===== src/rtl/seq_div4.sv =====
// seq_div4: 4-bit unsigned restoring divider, one step per cycle.
// Optional div0 flag port under `define DIV_ZERO_FLAG_EN.
module seq_div4 (
  input  logic       clk,
  input  logic       rst_n,
  input  logic       start,
  input  logic [3:0] A,
  input  logic [3:0] B,
  output logic       ready,
  output logic [3:0] Quot,
  output logic [3:0] Rem,
  output logic       out_valid,
  input  logic       out_ready
`ifdef DIV_ZERO_FLAG_EN
  ,
  output logic       div0
`endif
);

  typedef enum logic [1:0] {
    IDLE,
    BUSY,
    DONE
  } state_t;

  state_t     state_q;
  state_t     state_d;
  logic [3:0] a_q;
  logic [3:0] b_q;
  logic [3:0] rem_q;
  logic [3:0] qw_q;
  logic [1:0] cnt_q;
  logic [3:0] quot_q;
  logic [3:0] remo_q;

  logic [4:0] shifted;
  logic       nob;
  logic [3:0] rem_n;
  logic       last;

  // one restoring step: shift in next dividend bit, subtract if no borrow
  always_comb begin
    shifted = {rem_q, a_q[3]};
    nob     = shifted >= {1'b0, b_q};
    rem_n   = nob ? (shifted[3:0] - b_q) : shifted[3:0];
    last    = cnt_q == 2'd3;
  end

  // state register
  always_ff @(posedge clk or negedge rst_n) begin
    if (!rst_n) state_q <= IDLE;
    else        state_q <= state_d;
  end

  // next-state logic
  always_comb begin
    state_d = state_q;
    unique case (state_q)
      IDLE:    if (start) state_d = BUSY;
      BUSY:    if (last) state_d = DONE;
      DONE:    if (out_ready) state_d = IDLE;
      default: state_d = IDLE;
    endcase
  end

  // operand capture, iteration and result registers
  always_ff @(posedge clk or negedge rst_n) begin
    if (!rst_n) begin
      a_q    <= '0;
      b_q    <= '0;
      rem_q  <= '0;
      qw_q   <= '0;
      cnt_q  <= '0;
      quot_q <= '0;
      remo_q <= '0;
    end else begin
      unique case (1'b1)
        state_q == IDLE && start: begin
          a_q   <= A;
          b_q   <= B;
          rem_q <= '0;
          qw_q  <= '0;
          cnt_q <= '0;
        end
        state_q == BUSY: begin
          a_q   <= {a_q[2:0], 1'b0};
          rem_q <= rem_n;
          qw_q  <= {qw_q[2:0], nob};
          cnt_q <= cnt_q + 2'd1;
          if (last) begin
            quot_q <= {qw_q[2:0], nob};
            remo_q <= rem_n;
          end
        end
        default: ;
      endcase
    end
  end

  assign ready     = state_q == IDLE;
  assign out_valid = state_q == DONE;
  assign Quot      = quot_q;
  assign Rem       = remo_q;

`ifdef DIV_ZERO_FLAG_EN
  logic div0_q;

  // divisor-zero flag captured with the operands
  always_ff @(posedge clk or negedge rst_n) begin
    if (!rst_n)                      div0_q <= 1'b0;
    else if (state_q == IDLE && start) div0_q <= B == 4'd0;
  end

  assign div0 = div0_q & out_valid;
`endif

endmodule


===== config.mk =====
export PLATFORM = ihp-sg13g2
export DESIGN_NAME = seq_div4
export DESIGN_NICKNAME = d
export VERILOG_FILES = /design/src/rtl/seq_div4.sv
export SDC_FILE = /design/constraint.sdc
export NUM_CORES = 1
export LEC_CHECK = 0
export ABC_CLOCK_PERIOD_IN_PS = 1450
export BUFFER_PORTS_ARGS = -buffer_cell sg13g2_buf_2
export CAP_MARGIN = 20
export CORE_AREA = 20 20 149 114
export CTS_CLUSTER_DIAMETER = 30
export DETAILED_ROUTE_END_ITERATION = 12
export DIE_AREA = 0 0 169 134
export GPL_ROUTABILITY_DRIVEN = 0
export PLACE_DENSITY = 0.52
export SLEW_MARGIN = 5
export SYNTH_ARGS = -nofsm -noshare
export SYNTH_HDL_FRONTEND = slang
export SYNTH_SLANG_ARGS = --single-unit

===== constraint.sdc =====
create_clock -name clk -period 1.45 [get_ports clk]
set_input_delay 0.29 -clock clk [delete_from_list [all_inputs] [get_ports clk]]
set_output_delay 0.29 -clock clk [all_outputs]
set_load 0.02 [all_outputs]

==> impl_metrics.env <==
export IMPL_status="finished clean"
export IMPL_syn_area_per_cell_um2=16.1
export IMPL_fp_row_count=24
export IMPL_cts_htree_levels=2
export IMPL_slowest_delay_ps=250
export IMPL_die_h_um=134
export IMPL_grt_max_degree=9
export IMPL_end_kind="flop"
export IMPL_critical_path_buf_inv_count=1
export IMPL_crit_family="compound AO/OA/AOI/OAI gates"
export IMPL_dp_cells=207
export IMPL_finalCritPeriodShare=0.929
export IMPL_yosysWarnings=1
export IMPL_hp_class="primary input to flop"
export IMPL_antenna_found_initial=0
export IMPL_die_area_mm2=0.0226
export IMPL_grt_usage=0.0350
export IMPL_max_freq_mhz=742
export IMPL_r2r_setup_slack_ps=100
export IMPL_wl_per_cell_um=26.2
export IMPL_startpoint_type="flop"
export IMPL_synth_area_mm2=0.00284
export IMPL_drt_iter0_drc=50
export IMPL_clk_pin_slew_ps=50
export IMPL_grt_overflow=0
export IMPL_root_buffer="buf_4"
export IMPL_yosysUniqueCellTypes=32
export IMPL_fp_coreArea_mm2=0.0117
export IMPL_slew_viol_final=0
export IMPL_fin_nets=226
export IMPL_route_detailed_drc=0
export IMPL_synth_comb_area_leader="simple AND/OR/NAND/NOR gates"
export IMPL_via_count=1344
export IMPL_leakagePower_nw=540
export IMPL_synth_largest_area_cell="dfrbpq_1"
export IMPL_yosysSeqAreaShare=0.466
export IMPL_rsz0062_at_grt="false"
export IMPL_ir_drop_uv=6810
export IMPL_drv_fanout=0
export IMPL_fin_setup_tns_ps=0
export IMPL_relSlewSlack=0.836
export IMPL_post_dp_hpwl_um=4390
export IMPL_first_global_vias=1473
export IMPL_fill_cells=811
export IMPL_final_setup_skew_ps=4.33
export IMPL_synthMuxAreaShare=0.0524
export IMPL_crit_path_top_delay_cell="dfrbpq_1"
export IMPL_critPathLaunch="rem_q[0]$_DFFE_PN0P_"
export IMPL_n_antenna_cell=0
export IMPL_fp_dieW_um=169
export IMPL_hold_violations=0
export IMPL_cts_hold_buf=0
export IMPL_fin_ws_ps=102
export IMPL_clock_sinks=27
export IMPL_arrival_ps=1420
export IMPL_place_ws_ps=127
export IMPL_port_buffer_count=21
export IMPL_wl_um=5580
export IMPL_most_common_layout_cells="dfrbpq_1, buf_2, nand2_1, buf_1, o21ai_1"
export IMPL_period_needed_ps=1350
export IMPL_setup_viol=0
export IMPL_layout_commonest_cell="dfrbpq_1"
export IMPL_hold_path_startpoint="B[3]"
export IMPL_cap_violations=0
export IMPL_synth_simple_area_share=0.276
export IMPL_area_growth_pct=11.4
export IMPL_clk_latency_ps=200
export IMPL_antenna_left=0
export IMPL_synth_nets=188
export IMPL_r2r_start="rem_q[0]$_DFFE_PN0P_"
export IMPL_worstPathMaxFanout=7
export IMPL_path_class="flop to flop"
export IMPL_dr_pass1_iters=4
export IMPL_synth_compound_area_frac=0.130
export IMPL_cts_tree="done"
export IMPL_post_cts_setup_buffer_count=0
export IMPL_taps=0
export IMPL_ctsResizeCount=0
export IMPL_start_util=0.243
export IMPL_ys_seq_elements=27
export IMPL_worst_slew_pin_slew_ps=410
export IMPL_final_cells=213
export IMPL_synthCells=176
export IMPL_path_cells="nor2b_1, a221oi_1, o21ai_1, buf_1, mux2_2, nand2b_1"
export IMPL_viasPerCell=6.31
export IMPL_boundaryPins=22
export IMPL_numCtsBuffers=5
export IMPL_synth_top_area_share=0.466
export IMPL_cp_data_required_time_ps=1520
export IMPL_grt_pass1_wl_um=8890
export IMPL_yosys_most_used_dff="dfrbpq_1"
export IMPL_drive_gt1_frac=0.178
export IMPL_yosys_top_cells_area="dfrbpq_1, nand2_1, mux2_1"
export IMPL_synth_xor_area_share=0.0153
export IMPL_power_per_cell_area_mw_per_mm2=1050
export IMPL_cts_buffer_depth=2
[worst min-delay path: stages]
cell and delay, ps:
buf_2 60, nand2_1 30, o21ai_1 40
[synth_stat cells, types with 3 or more instances]
cell type	n
a21o_1	4
a21oi_1	4
a221oi_1	5
a22oi_1	8
and2_1	4
buf_1	3
buf_2	3
buf_4	3
dfrbpq_1	27
inv_1	10
mux2_1	6
nand2_1	17
nand2b_1	5
nand3_1	9
nand3b_1	4
nand4_1	5
nor2_1	11
nor2b_1	11
nor3_1	8
o21ai_1	12
xnor2_1	3
[state kept, by name (all words and copies together) (netlist names)]
name     count
a_q          4
qw_q         3
Quot         4
state_q      2
b_q          4
cnt_q        2
rem_q        4
Rem          4
[cell type report]
| cell class | instances | area (um^2) | area share |
|---|---|---|---|
| multi-input cells | 129 | 1340 | 0.425 |
| flip-flops and latches | 27 | 1320 | 0.418 |
| repair buffers | 41 | 361 | 0.114 |
| clock buffers | 5 | 72.6 | 0.0230 |
| inverters | 10 | 54.4 | 0.0172 |
| clock inverters | 1 | 5.44 | 0.00172 |
[power breakdown]
group | switching [W] | internal, W | total (W)
Sequential | 0.000179 | 0.00146 | 0.00164
Clock | 0.000161 | 0.000130 | 0.000292
Combinational | 0.000769 | 0.000617 | 0.00139
Total | 0.00111 | 0.00221 | 0.00332
[through the flow]
step	power, W	hold WS (ps)	instance area, um^2	util
floorplan	0.00267	260	2840	-
global placement	0.00305	272	3080	0.264
detailed placement	0.00304	277	3080	0.264
CTS	0.00334	249	3160	0.271
global route	0.00353	249	3160	0.271
finish	0.00332	257	3160	0.271
[kinds of logic after synthesis]
kind of cell	count (synthesis)
xor gates and xnor gates	3
AOI/OAI and AO/OA	34
DFF	27
muxes	8
buffers and inverters	20
and+or+nand+nor	84
[worst paths after layout]
| path | to | depth (start not counted) |
|---|---|---|
| min in group asynchronous | b_q[0]$_DFFE_PN0P_ | 1 |
| worst min register to register | Quot[0]$_DFFE_PN0P_ | 2 |
| max in group asynchronous | rem_q[0]$_DFFE_PN0P_ | 2 |
| worst min-delay path | b_q[3]$_DFFE_PN0P_ | 3 |
| worst max-delay path | rem_q[1]$_DFFE_PN0P_ | 6 |
| worst max register to register | rem_q[1]$_DFFE_PN0P_ | 6 |
[routing by layer]
| layer | track usage | routed length [um] | up-vias |
|---|---|---|---|
| Metal1 | - | - | 717 |
| Metal2 | 0.0627 | 2320 | 614 |
| Metal3 | 0.0749 | 3220 | 13 |
| Metal4 | 0 | 39 | 0 |
| Metal5 | 0 | 0 | - |
Power figures use the tool's default switching activity.
